### config.mk
export PLATFORM = ihp-sg13g2
export DESIGN_NAME = ex_stage
export DESIGN_NICKNAME = d
export VERILOG_FILES = /design/src/rtl/ex_pkg.sv /design/src/rtl/ex_stage.sv
export SDC_FILE = /design/constraint.sdc
export NUM_CORES = 2
export LEC_CHECK = 0
export BUFFER_PORTS_ARGS = -buffer_cell sg13g2_buf_2
export CAP_MARGIN = 40
export CORE_MARGIN = 17
export CORE_UTILIZATION = 57
export CTS_CLUSTER_DIAMETER = 100
export CTS_CLUSTER_SIZE = 7
export DETAILED_ROUTE_END_ITERATION = 8
export GPL_ROUTABILITY_DRIVEN = 1
export PLACE_DENSITY_LB_ADDON = 0.12
export REMOVE_ABC_BUFFERS = 1
export SETUP_SLACK_MARGIN = 0.05
export SLEW_MARGIN = 20
export SYNTH_ARGS = -nofsm -noshare
export SYNTH_HDL_FRONTEND = slang
export SYNTH_SLANG_ARGS = --single-unit
### constraint.sdc
create_clock -name clk_i -period 6.51 [get_ports clk_i]
set_input_delay 0.651 -clock clk_i [delete_from_list [all_inputs] [get_ports clk_i]]
set_output_delay 0.651 -clock clk_i [all_outputs]
set_load 0.01 [all_outputs]
### src/rtl/ex_pkg.sv
// Shared pipeline field types for the execute stage and its neighbours.
// Latency: n/a (types only).
// Backpressure: n/a.
package ex_pkg;

  // Destination register file of an instruction.
  typedef enum logic {
    X_REG = 1'b0,
    F_REG = 1'b1
  } reg_bank_mux_t;

  // Memory access size.
  typedef enum logic [1:0] {
    BYTE = 2'd0,
    HALF = 2'd1,
    WORD = 2'd2
  } data_type_t;

endpackage

### src/rtl/ex_stage.sv
// Execute stage: ID->EX register, ALU, single-cycle multiply, iterative divide.
// Latency: ALU/MUL result valid the cycle the op sits in EX; DIV/REM busy 33 cycles (1 on fast specials).
// Backpressure: stall_ex_i holds the EX register; busy_ex_o stalls IF/ID while the divider runs.
//
// Ports: clk_i/rst_i (async active-high); *_id_i fields from ID; *_ex_o fields to the
// EX->MEM register; stall_ex_i hold, flush_ex_i bubble; busy_ex_o divider occupied.
module ex_stage
  import ex_pkg::*;
#(
  parameter logic DIV_FAST_SPECIAL = 1'b1
) (
  input  logic          clk_i,
  input  logic          rst_i,
  input  logic [31:0]   rs1_data_id_i,
  input  logic [31:0]   rs2_data_id_i,
  input  logic [31:0]   imm_id_i,
  input  logic          alu_src_imm_id_i,
  input  logic [4:0]    alu_op_id_i,
  input  logic [4:0]    rd_addr_id_i,
  input  reg_bank_mux_t rd_dst_bank_id_i,
  input  logic          mem_wen_id_i,
  input  logic          mem_sign_extend_id_i,
  input  logic          reg_alu_wen_id_i,
  input  logic          reg_mem_wen_id_i,
  input  logic          valid_id_i,
  input  data_type_t    mem_data_type_id_i,
  input  logic          stall_ex_i,
  input  logic          flush_ex_i,
  output logic [4:0]    rd_addr_ex_o,
  output reg_bank_mux_t rd_dst_bank_ex_o,
  output logic [31:0]   alu_result_ex_o,
  output logic          mem_wen_ex_o,
  output data_type_t    mem_data_type_ex_o,
  output logic          mem_sign_extend_ex_o,
  output logic [31:0]   mem_wdata_ex_o,
  output logic          reg_alu_wen_ex_o,
  output logic          reg_mem_wen_ex_o,
  output logic          valid_ex_o,
  output logic          busy_ex_o
);

  localparam logic [4:0] OP_ADD = 5'd0,  OP_SUB = 5'd1,  OP_SLL = 5'd2,  OP_SLT = 5'd3;
  localparam logic [4:0] OP_SLTU = 5'd4, OP_XOR = 5'd5,  OP_SRL = 5'd6,  OP_SRA = 5'd7;
  localparam logic [4:0] OP_OR = 5'd8,   OP_AND = 5'd9,  OP_MUL = 5'd10, OP_MULH = 5'd11;
  localparam logic [4:0] OP_MULHSU = 5'd12, OP_MULHU = 5'd13, OP_DIV = 5'd14;
  localparam logic [4:0] OP_DIVU = 5'd15, OP_REM = 5'd16, OP_REMU = 5'd17;

  typedef enum logic [1:0] {DIV_IDLE, DIV_RUN, DIV_DONE} div_state_t;

  // EX pipeline register
  logic [31:0]   r_a, r_b, r_rs2;
  logic [4:0]    r_op, r_rd_addr;
  reg_bank_mux_t r_bank;
  data_type_t    r_mem_type;
  logic          r_mem_wen, r_mem_sext, r_reg_alu_wen, r_reg_mem_wen, r_valid;

  // Divider state
  div_state_t    r_div_state;
  logic [4:0]    r_cnt;
  logic [31:0]   r_quo, r_rem, r_dvs;
  logic          r_q_neg, r_r_neg;

  logic          w_busy, w_load, w_abort;
  logic          w_div_op, w_div_signed, w_div_start, w_fast;
  logic          w_a_neg, w_b_neg, w_b_zero, w_ovf, w_ge;
  logic [31:0]   w_abs_a, w_abs_b, w_diff, w_quo_fin, w_rem_fin, w_alu;
  logic [32:0]   w_shift;
  logic          w_a_sx, w_b_sx;
  logic [63:0]   w_mul_a, w_mul_b, w_prod;

  assign w_div_op     = (r_op >= OP_DIV) && (r_op <= OP_REMU);
  assign w_div_signed = (r_op == OP_DIV) || (r_op == OP_REM);
  assign w_div_start  = r_valid && w_div_op && (r_div_state == DIV_IDLE);
  assign w_busy       = w_div_start || (r_div_state == DIV_RUN);
  // A flush that is not stalled kills whatever is in EX, including a running divide.
  assign w_abort      = flush_ex_i && !stall_ex_i;
  assign w_load       = !stall_ex_i && (!w_busy || flush_ex_i);

  always_ff @(posedge clk_i or posedge rst_i) begin
    if (rst_i) begin
      r_a           <= '0;
      r_b           <= '0;
      r_rs2         <= '0;
      r_op          <= OP_ADD;
      r_rd_addr     <= '0;
      r_bank        <= X_REG;
      r_mem_type    <= WORD;
      r_mem_wen     <= 1'b0;
      r_mem_sext    <= 1'b0;
      r_reg_alu_wen <= 1'b0;
      r_reg_mem_wen <= 1'b0;
      r_valid       <= 1'b0;
    end else if (w_load) begin
      // A bubble only kills the side-effect bits; data fields hold.
      r_mem_wen     <= mem_wen_id_i && !flush_ex_i;
      r_reg_alu_wen <= reg_alu_wen_id_i && !flush_ex_i;
      r_reg_mem_wen <= reg_mem_wen_id_i && !flush_ex_i;
      r_valid       <= valid_id_i && !flush_ex_i;
      if (!flush_ex_i) begin
        r_a        <= rs1_data_id_i;
        r_b        <= alu_src_imm_id_i ? imm_id_i : rs2_data_id_i;
        r_rs2      <= rs2_data_id_i;
        r_op       <= alu_op_id_i;
        r_rd_addr  <= rd_addr_id_i;
        r_bank     <= rd_dst_bank_id_i;
        r_mem_type <= mem_data_type_id_i;
        r_mem_sext <= mem_sign_extend_id_i;
      end
    end
  end

  // Divider operand preparation (magnitudes for signed ops)
  assign w_a_neg  = w_div_signed & r_a[31];
  assign w_b_neg  = w_div_signed & r_b[31];
  assign w_abs_a  = w_a_neg ? -r_a : r_a;
  assign w_abs_b  = w_b_neg ? -r_b : r_b;
  assign w_b_zero = (r_b == 32'd0);
  assign w_ovf    = w_div_signed && (r_a == 32'h8000_0000) && (r_b == 32'hFFFF_FFFF);
  assign w_fast   = DIV_FAST_SPECIAL && (w_b_zero || w_ovf);

  // Restoring step: partial remainder is always < divisor, so 32 bits suffice
  // once the trial subtraction has been decided on the 33-bit shifted value.
  assign w_shift  = {r_rem, r_quo[31]};
  assign w_ge     = w_shift >= {1'b0, r_dvs};
  assign w_diff   = w_shift[31:0] - r_dvs;

  always_ff @(posedge clk_i or posedge rst_i) begin
    if (rst_i) begin
      r_div_state <= DIV_IDLE;
      r_cnt       <= '0;
      r_quo       <= '0;
      r_rem       <= '0;
      r_dvs       <= '0;
      r_q_neg     <= 1'b0;
      r_r_neg     <= 1'b0;
    end else begin
      case (r_div_state)
        DIV_IDLE: begin
          if (w_div_start && !w_abort) begin
            if (w_fast) begin
              r_quo       <= w_b_zero ? 32'hFFFF_FFFF : 32'h8000_0000;
              r_rem       <= w_b_zero ? r_a : 32'd0;
              r_q_neg     <= 1'b0;
              r_r_neg     <= 1'b0;
              r_div_state <= DIV_DONE;
            end else begin
              r_quo       <= w_abs_a;
              r_rem       <= '0;
              r_dvs       <= w_abs_b;
              // Divide by zero must leave the all-ones quotient unnegated.
              r_q_neg     <= (w_a_neg ^ w_b_neg) & ~w_b_zero;
              r_r_neg     <= w_a_neg;
              r_cnt       <= 5'd31;
              r_div_state <= DIV_RUN;
            end
          end
        end
        DIV_RUN: begin
          if (w_abort) begin
            r_div_state <= DIV_IDLE;
          end else begin
            r_rem <= w_ge ? w_diff : w_shift[31:0];
            r_quo <= {r_quo[30:0], w_ge};
            r_cnt <= r_cnt - 5'd1;
            if (r_cnt == 5'd0) r_div_state <= DIV_DONE;
          end
        end
        DIV_DONE: begin
          if (!stall_ex_i) r_div_state <= DIV_IDLE;
        end
        default: r_div_state <= DIV_IDLE;
      endcase
    end
  end

  assign w_quo_fin = r_q_neg ? -r_quo : r_quo;
  assign w_rem_fin = r_r_neg ? -r_rem : r_rem;

  // 64-bit sign/zero-extended operands give the same high word as a 33x33 signed product.
  assign w_a_sx  = (r_op == OP_MULH) || (r_op == OP_MULHSU);
  assign w_b_sx  = (r_op == OP_MULH);
  assign w_mul_a = {{32{w_a_sx & r_a[31]}}, r_a};
  assign w_mul_b = {{32{w_b_sx & r_b[31]}}, r_b};
  assign w_prod  = w_mul_a * w_mul_b;

  always_comb begin
    w_alu = '0;
    case (r_op)
      OP_ADD:    w_alu = r_a + r_b;
      OP_SUB:    w_alu = r_a - r_b;
      OP_SLL:    w_alu = r_a << r_b[4:0];
      OP_SLT:    w_alu = {31'd0, $signed(r_a) < $signed(r_b)};
      OP_SLTU:   w_alu = {31'd0, r_a < r_b};
      OP_XOR:    w_alu = r_a ^ r_b;
      OP_SRL:    w_alu = r_a >> r_b[4:0];
      OP_SRA:    w_alu = $unsigned($signed(r_a) >>> r_b[4:0]);
      OP_OR:     w_alu = r_a | r_b;
      OP_AND:    w_alu = r_a & r_b;
      OP_MUL:    w_alu = w_prod[31:0];
      OP_MULH, OP_MULHSU, OP_MULHU: w_alu = w_prod[63:32];
      OP_DIV, OP_DIVU: w_alu = w_quo_fin;
      OP_REM, OP_REMU: w_alu = w_rem_fin;
      default:   w_alu = '0;
    endcase
  end

  assign rd_addr_ex_o         = r_rd_addr;
  assign rd_dst_bank_ex_o     = r_bank;
  assign alu_result_ex_o      = w_alu;
  assign mem_data_type_ex_o   = r_mem_type;
  assign mem_sign_extend_ex_o = r_mem_sext;
  assign mem_wdata_ex_o       = r_rs2;
  // MEM sees a bubble for as long as the divider holds the instruction.
  assign mem_wen_ex_o         = r_mem_wen && !w_busy;
  assign reg_alu_wen_ex_o     = r_reg_alu_wen && !w_busy;
  assign reg_mem_wen_ex_o     = r_reg_mem_wen && !w_busy;
  assign valid_ex_o           = r_valid && !w_busy;
  assign busy_ex_o            = w_busy;

endmodule

### ihp-sg13g2_excerpts/config.mk
# From ihp-sg13g2/config.mk (excerpt)
# A value set with ?= is a default, which the design's own settings replace.
export DONT_USE_CELLS += \
sg13g2_lgcp_1 \
sg13g2_sighold \
sg13g2_slgcp_1 \
sg13g2_dfrbp_2
export CORE_MARGIN ?= 17.5
export PLACE_DENSITY ?= 0.65
export MIN_ROUTING_LAYER    ?= Metal2
export MAX_ROUTING_LAYER    ?= Metal5
### ihp-sg13g2_excerpts/tech.lef
# From ihp-sg13g2/lef/sg13g2_tech.lef (excerpt)
LAYER Metal2
  TYPE ROUTING ;
  DIRECTION VERTICAL ;
  PITCH 0.48 ;
  WIDTH 0.20 ;
END Metal2
LAYER Metal3
  TYPE ROUTING ;
  DIRECTION HORIZONTAL ;
  PITCH 0.42 ;
  WIDTH 0.20 ;
END Metal3
LAYER Metal4
  TYPE ROUTING ;
  DIRECTION VERTICAL ;
  PITCH 0.48 ;
  WIDTH 0.20 ;
END Metal4
LAYER Metal5
  TYPE ROUTING ;
  DIRECTION HORIZONTAL ;
  PITCH 0.42 ;
  WIDTH 0.20 ;
END Metal5
# From ihp-sg13g2/lef/sg13g2_stdcell.lef (excerpt)
SITE CoreSite
  CLASS CORE ;
  SIZE 0.48 BY 3.78 ;
END CoreSite
### ihp-sg13g2_excerpts/setRC.tcl
# From ihp-sg13g2/setRC.tcl (excerpt)
# Resistance in kohm and capacitance in pF, per um of wire. Final timing uses extracted values instead.
set_layer_rc -layer Metal2 -resistance 2.53519E-03 -capacitance 1.69121E-04
set_layer_rc -layer Metal3 -resistance 1.54329E-03 -capacitance 1.82832E-04
set_layer_rc -layer Metal4 -resistance 6.31424E-04 -capacitance 1.66454E-04
set_layer_rc -layer Metal5 -resistance 6.84051E-04 -capacitance 8.57431E-05
set_wire_rc -signal -resistance 2.07259E-03 -capacitance 1.73072E-04
set_wire_rc -clock -resistance 2.48603E-03 -capacitance 1.44812E-04
### ihp-sg13g2_excerpts/cells.lib
/* An excerpt, not the whole library; the values are those that the flow read. It holds, for a
   selection of cell families, the type with the most total area after synthesis. Some cells of the
   worst setup path after synthesis are included. Delay tables are given for some arcs of that path,
   cut to the rows and columns near its slews and loads. Of an arc's conditions, only those that set
   its delay on the path are kept. The other tables are samples, cut to their first index points.
   Everything else is left out. */
/* ihp-sg13g2/lib/sg13g2_stdcell_typ_1p20V_25C.lib */
library (sg13g2_stdcell_typ_1p20V_25C) {
  delay_model : table_lookup;
  capacitive_load_unit (1,pf);
  leakage_power_unit : "1pW";
  time_unit : "1ns";
  voltage_unit : "1V";
  nom_temperature : 25;
  nom_voltage : 1.2;
  operating_conditions (sg13g2_stdcell_typ_1p20V_25C) {
    process : 1;
    temperature : 25;
    voltage : 1.2;
  }
  power_lut_template (POWER_7x7ds1) {
    variable_1 : input_transition_time;
    variable_2 : total_output_net_capacitance;
  }
  lu_table_template (TIMING_DELAY_7x7ds1) {
    variable_1 : input_net_transition;
    variable_2 : total_output_net_capacitance;
  }
  cell (sg13g2_a22oi_1) {
    area : 10.8486;
    pin (Y) {
      direction : "output";
      function : "!((A1*A2)+(B1*B2))";
      timing () {
        related_pin : "A2";
        timing_sense : negative_unate;
        timing_type : combinational;
        when : "(A1 * B1)";
        cell_fall (TIMING_DELAY_7x7ds1) {
          index_1 ("0.0186, 0.0966");
          index_2 ("0.001, 0.0234, 0.039");
          values ( \
            "0.0483823, 0.143352, 0.207556", \
            "0.0785711, 0.180684, 0.24529" \
          );
        }
      }
    }
    pin (A1) {
      direction : "input";
      capacitance : 0.00310361;
    }
    pin (A2) {
      direction : "input";
      capacitance : 0.00309569;
    }
    pin (B1) {
      direction : "input";
      capacitance : 0.00303787;
    }
    pin (B2) {
      direction : "input";
      capacitance : 0.00301539;
    }
  }
  cell (sg13g2_and4_1) {
    area : 14.5152;
    pin (X) {
      direction : "output";
      function : "(A*B*C*D)";
      timing () {
        related_pin : "C";
        timing_sense : positive_unate;
        timing_type : combinational;
        cell_fall (TIMING_DELAY_7x7ds1) {
          index_1 ("0.0186, 0.0966, 0.174");
          index_2 ("0.001, 0.0234");
          values ( \
            "0.072987, 0.131599", \
            "0.111721, 0.171103", \
            "0.138432, 0.19938" \
          );
        }
      }
    }
    pin (A) {
      direction : "input";
      capacitance : 0.00236977;
    }
    pin (B) {
      direction : "input";
      capacitance : 0.00249579;
    }
    pin (C) {
      direction : "input";
      capacitance : 0.00249119;
    }
    pin (D) {
      direction : "input";
      capacitance : 0.00249915;
    }
  }
  cell (sg13g2_buf_1) {
    area : 7.2576;
    pin (X) {
      direction : "output";
      function : "A";
      timing () {
        related_pin : "A";
        timing_sense : positive_unate;
        timing_type : combinational;
        cell_rise (TIMING_DELAY_7x7ds1) {
          index_1 ("0.0186, 0.0966");
          index_2 ("0.001, 0.0234");
          values ( \
            "0.0497009, 0.115315", \
            "0.0829743, 0.149228" \
          );
        }
      }
    }
    pin (A) {
      direction : "input";
      capacitance : 0.00226339;
    }
  }
  cell (sg13g2_dfrbpq_1) {
    area : 48.9888;
    pin (Q) {
      direction : "output";
      function : "IQ";
      timing () {
        related_pin : "CLK";
        timing_sense : non_unate;
        timing_type : rising_edge;
        cell_rise (TIMING_DELAY_7x7ds1) {
          index_1 ("0.0186, 0.0966, 0.174");
          index_2 ("0.001, 0.0234, 0.039");
          values ( \
            "0.156312, 0.221556, 0.264872", \
            "0.193883, 0.259702, 0.303134", \
            "0.219552, 0.28525, 0.328671" \
          );
        }
      }
    }
    pin (CLK) {
      direction : "input";
      capacitance : 0.00276968;
    }
    pin (D) {
      direction : "input";
      capacitance : 0.00141962;
    }
    pin (RESET_B) {
      direction : "input";
      capacitance : 0.00508666;
    }
    ff (IQ,IQN) {
      clear : "RESET_B'";
      clocked_on : "CLK";
      next_state : "D";
    }
  }
  cell (sg13g2_nand2_1) {
    area : 7.2576;
    cell_leakage_power : 81.2456;
    pin (Y) {
      direction : "output";
      function : "!(A*B)";
      timing () {
        related_pin : "B";
        timing_sense : negative_unate;
        timing_type : combinational;
        cell_fall (TIMING_DELAY_7x7ds1) {
          index_1 ("0.0186, 0.0966");
          index_2 ("0.001, 0.0234");
          values ( \
            "0.0350609, 0.128175", \
            "0.0596944, 0.16506" \
          );
        }
      }
      internal_power () {
        related_pin : "B";
        rise_power (POWER_7x7ds1) {
          index_1 ("0.0186, 0.0966, 0.174");
          index_2 ("0.001, 0.0234, 0.039");
          values ( \
            "0.00191815, 0.00206323, 0.00203896", \
            "0.00176814, 0.00192937, 0.00193448", \
            "0.00188254, 0.00186873, 0.00190522" \
          );
        }
      }
    }
    pin (A) {
      direction : "input";
      capacitance : 0.00288593;
    }
    pin (B) {
      direction : "input";
      capacitance : 0.00297812;
    }
  }
  cell (sg13g2_o21ai_1) {
    area : 9.072;
    cell_leakage_power : 126.64;
    pin (Y) {
      direction : "output";
      function : "!((A1+A2)*B1)";
      timing () {
        related_pin : "A2";
        timing_sense : negative_unate;
        timing_type : combinational;
        cell_rise (TIMING_DELAY_7x7ds1) {
          index_1 ("0.0186, 0.0966");
          index_2 ("0.001, 0.0234");
          values ( \
            "0.0584838, 0.216364", \
            "0.0878974, 0.251992" \
          );
        }
      }
    }
    pin (A1) {
      direction : "input";
      capacitance : 0.00337155;
    }
    pin (A2) {
      direction : "input";
      capacitance : 0.0033406;
    }
    pin (B1) {
      direction : "input";
      capacitance : 0.00320963;
    }
  }
  cell (sg13g2_or4_1) {
    area : 14.5152;
    pin (X) {
      direction : "output";
      function : "(A+B+C+D)";
      timing () {
        related_pin : "A";
        timing_sense : positive_unate;
        timing_type : combinational;
        cell_rise (TIMING_DELAY_7x7ds1) {
          index_1 ("0.0186, 0.0966, 0.174");
          index_2 ("0.001, 0.0234");
          values ( \
            "0.06755, 0.137191", \
            "0.11063, 0.180118", \
            "0.140399, 0.211122" \
          );
        }
      }
    }
    pin (A) {
      direction : "input";
      capacitance : 0.00258785;
    }
    pin (B) {
      direction : "input";
      capacitance : 0.00249715;
    }
    pin (C) {
      direction : "input";
      capacitance : 0.00246439;
    }
    pin (D) {
      direction : "input";
      capacitance : 0.00238229;
    }
  }
  cell (sg13g2_xnor2_1) {
    area : 14.5152;
    cell_leakage_power : 194.767;
    pin (Y) {
      direction : "output";
      function : "!(A^B)";
      internal_power () {
        related_pin : "B";
        rise_power (POWER_7x7ds1) {
          index_1 ("0.0186, 0.0966");
          index_2 ("0.001, 0.0234");
          values ( \
            "0.00795466, 0.0079216", \
            "0.00761747, 0.00777512" \
          );
        }
      }
    }
    pin (A) {
      direction : "input";
      capacitance : 0.00562179;
    }
    pin (B) {
      direction : "input";
      capacitance : 0.00508831;
    }
  }
}
Cells and area after synthesis, for the excerpt's cell types
- instances and area (cell type ; number ; area (um^2)):
    xnor2_1 ; 1858 ; 26969.2
    nand2_1 ; 2020 ; 14660.4
    o21ai_1 ; 1316 ; 11938.8
    dfrbpq_1 ; 219 ; 10728.5
    buf_1 ; 1007 ; 7308.4
    a22oi_1 ; 353 ; 3829.6
    and4_1 ; 28 ; 406.4
    or4_1 ; 21 ; 304.8
    types not in the excerpt (31) ; 6130 ; 66423.4
    all cells ; 12952 ; 142569.5

Worst setup path after synthesis, arc by arc
OpenSTA, ideal clock, no wires.
- path type: flip-flop to output port
- launch clock arrival: 0.0000 ns
- arcs (cell type ; timing arc ; edges ; input slew (ns) ; load (pF) ; arc delay (ns) ; arrival at the output (ns)):
    dfrbpq_1 ; CLK->Q ; rise->rise ; 0.0000 ; 0.0087 ; 0.1698 ; 0.1698
    buf_8 ; A->X ; rise->rise ; 0.0467 ; 0.0212 ; 0.0775 ; 0.2472
    nand2_1 ; B->Y ; rise->fall ; 0.0254 ; 0.0082 ; 0.0675 ; 0.3147
    xor2_1 ; B->X ; fall->fall ; 0.0612 ; 0.0051 ; 0.1092 ; 0.4240
    xnor2_1 ; B->Y ; fall->fall ; 0.0572 ; 0.0022 ; 0.0929 ; 0.5168
    buf_1 ; A->X ; fall->fall ; 0.0368 ; 0.0169 ; 0.0998 ; 0.6166
    o21ai_1 ; A1->Y ; fall->rise ; 0.0611 ; 0.0023 ; 0.0916 ; 0.7082
    buf_1 ; A->X ; rise->rise ; 0.0648 ; 0.0093 ; 0.0938 ; 0.8020
    nand4_1 ; D->Y ; rise->fall ; 0.0491 ; 0.0026 ; 0.1056 ; 0.9076
    buf_2 ; A->X ; fall->fall ; 0.0735 ; 0.0108 ; 0.0999 ; 1.0076
    and4_1 ; C->X ; fall->fall ; 0.0315 ; 0.0022 ; 0.0826 ; 1.0902
    buf_1 ; A->X ; fall->fall ; 0.0224 ; 0.0085 ; 0.0728 ; 1.1630
    [24 not listed] ; -- ; -- ; -- ; -- ; -- ; --
    or4_1 ; A->X ; rise->rise ; 0.0341 ; 0.0039 ; 0.0850 ; 4.0802
    buf_4 ; A->X ; rise->rise ; 0.0298 ; 0.0124 ; 0.0862 ; 4.1664
    a21oi_2 ; A2->Y ; rise->fall ; 0.0304 ; 0.0032 ; 0.0496 ; 4.2160
    o21ai_1 ; A2->Y ; fall->rise ; 0.0365 ; 0.0029 ; 0.0789 ; 4.2949
    a21o_2 ; A2->X ; rise->rise ; 0.0684 ; 0.0062 ; 0.1208 ; 4.4156
    a22oi_1 ; A2->Y ; rise->fall ; 0.0326 ; 0.0036 ; 0.0647 ; 4.4804
    buf_4 ; A->X ; fall->fall ; 0.0562 ; 0.0122 ; 0.0883 ; 4.5686
    o21ai_1 ; A1->Y ; fall->rise ; 0.0258 ; 0.0062 ; 0.1057 ; 4.6744
    a21oi_2 ; A2->Y ; rise->fall ; 0.1051 ; 0.0032 ; 0.0758 ; 4.7502
    o21ai_1 ; A2->Y ; fall->rise ; 0.0414 ; 0.0051 ; 0.0963 ; 4.8464
    mux2_1 ; S->X ; rise->fall ; 0.0894 ; 0.0032 ; 0.1753 ; 5.0217
    o21ai_1 ; A2->Y ; fall->rise ; 0.0362 ; 0.0100 ; 0.1291 ; 5.1508
- arrival time: 5.1508 ns
- data required time: 5.8590 ns
- setup slack: 0.7082 ns

==> metrics.cfg <==
[die]
start_util = 0.5763
rows = 131
dieHeight_microns = 534.1
ios = 197
tap-cell-count = 0
dieWidth_microns = 534.1
die_area_sq_um = 285300
core_area_sq_um = 247400

[placement]
post-place-ws_ns = -1.090
post_dp_cell_area_sq_um = 156800
dp.cells = 14960
gp_congestion = 0.6881
hpwl_microns = 395700
port_buffers = 196

[timing]
fmax_mhz = 129.8
rsz0062_at_grt = true
period_needed_ns = 7.705
worst_pin_slew_ns = 1.052
whs_ns = 0.3026
setup_viol = 17
slew_headroom = 0.5806
final.setup.worst_slack_ns = -1.195
drv_fanout = 0
hold_viol = 0
skew_ns = 0.01896
slew_viol_final = 0
finalCritPeriodShare = 1.183

[yosys]
synth.top_cells.by_area = xnor2_1 19%, nand2_1 10%, o21ai_1 8.4%, dfrbpq_1 7.5%, xor2_1 6.0%
yosysSeqAreaShare = 0.07525
syn_avg_cell_area_sq_um = 11.01
synth_top_area_cell = xnor2_1
netlist_instances = 12950
synthesis.area_sq_um = 142600
synth_ff_type = dfrbpq_1
ys_types = 39
ys_warn_count = 1
synth_common_cells = 2020 x nand2_1, 1858 x xnor2_1, 1316 x o21ai_1, 1007 x buf_1, 974 x nor2_1
netlist.area_leader.share = 0.1892
synth_most_common_cell = nand2_1
synth-seq-cells = 219

[routing]
wire_per_inst_microns = 30.14
drc = 0
wl_metal3_microns = 207900
dr_total_vias = 99700
drtPass1Iterations = 6
metal4_length_microns = 60390
drt-metal2-wl_microns = 187800
wl_microns = 463400
ant_nets = 0
drtIter0Drc = 9462
viasPerCell = 6.484

[cells_and_area]
final_cells = 15380
diodes = 0
syn2layout_area_growth_pct = 14.89
fillers = 13870
design_area_sq_um = 163800
fin_nets = 15480
final_layout_size_suffix_gt1_frac = 0.08734

[worst_setup_path]
end_kind = output port
cp.arrival_ns = 7.05
critical_path_required_ns = 5.86
cpPeakStageDelay_ns = 0.37
crit_top_cell = o21ai_1
worstSetupStartpointType = flip-flop
worst_path_max_delay_cell = nor4_2
worstPathMaxFanout = 8
path_class = reg2out

[clock_tree]
clockRootBuffer = buf_16
insertion_delay_ns = 0.30
ctsHoldBuffers = 0
cts_tree = done
cts_max_level = 3
clkTransAtPathRegs_ns = 0.02
clockBufferDepth = 3
cts_buffers = 45
cts.sink_count = 219

[grt]
grt_pass1_vias = 90060
grt_first_pass_wirelength_microns = 666300
grtUsageTotal = 0.1992
grt.overflow.total = 0
grt_antenna_before_repair = 2
grt_max_degree = 9

[status]
status = finished, violations left
violations = negative setup slack

[job]
max-cap-violations = 0

[worst_hold_path]
hp-class = reg2reg

==> what timing repair did <==
action | in CTS | in global routing
pin swaps | 241 | 197
setup buffers | 259 | 119
gates resized for setup | 228 | 118
endpoints found under the setup margin | 26 | 36
==> cell type report <==
class	count	area, sq um	area share
clock inverters	5	45.36	0.0002769
repair buffers	4028	35800	0.2185
clock buffers	53	2382	0.01454
multi-input cells	10760	113100	0.6903
inverters	313	1725	0.01053
flip-flops and latches	219	10770	0.06577
==> metal layers <==
layer   track usage  up-vias  share of wire
Metal5     0.006968        -          0.016
Metal4      0.04227      442           0.13
Metal3       0.3307     6768           0.45
Metal2       0.4288    44820           0.41
Metal1            -    47670              -
==> flip-flops by register name (all words and copies together), names as in the netlist, 2 cells and up <==
register and count:
mem_wdata_ex_o 32, r_rem 32, r_dvs 32, mem_data_type_ex_o 2, r_b 32, r_cnt 5, rd_addr_ex_o 5, r_a 32
r_op 5, r_div_state 2, r_quo 32
==> worst max-delay path: cells and delay by family, from the launching register on <==
family                    cells  cell delay [ns]
buffers and inverters        13             1.58
muxes                         1             0.19
xor gates and xnor gates      3             0.41
and+or+nand+nor              12             1.72
DFF                           1             0.25
AOI/OAI and AO/OA            19             2.59
==> kinds of logic after synthesis <==
family / synth area share
AO/OA/AOI/OAI: 0.2135
XOR/XNOR: 0.2495
buffers and inverters: 0.1365
flip-flops: 0.07525
multiplexers: 0.03534
AND/OR/NAND/NOR: 0.2899
==> through the flow <==
stage,util,setup TNS (ns)
after floorplan,-,-149.00
after global placement,0.6338,-6.336
after detailed placement,0.6338,-7.446
after CTS,0.6566,-9.425
after global routing,0.6621,-19.89
final,0.6621,-10.26
==> cells in the final DEF, fill, tap and decap left out, types with 247 or more instances in the layout <==
cell type	netlist	layout
a21o_1	290	286
a21oi_1	900	854
a22oi_1	353	353
and2_1	299	296
buf_1	1007	2955
buf_2	266	717
inv_1	303	302
mux2_1	263	263
nand2_1	2020	1985
nand4_1	291	291
nor2_1	974	961
o21ai_1	1316	1316
or2_1	247	247
xnor2_1	1858	1858
xor2_1	593	593
==> worst paths after layout <==
| path | startpoint | end | slack [ns] | cells past startpoint |
|---|---|---|---|---|
| setup / recovery | r_a[9] | alu_result_ex_o[30] | -1.19 | 48 |
| hold / removal | r_dvs[17] | r_dvs[17] | 0.30 | 2 |
| hold reg to reg | r_dvs[17] | r_dvs[17] | 0.30 | 2 |
| max in group asynchronous | rst_i | mem_wdata_ex_o[17] | 4.31 | 7 |
| setup reg to reg | r_b[3] | r_dvs[0] | 0.48 | 35 |
| min in group asynchronous | rst_i | r_dvs[11] | 0.72 | 2 |
Power is not shown: default switching activity piles up to over one toggle a cycle in this logic, so the estimate is an artifact.
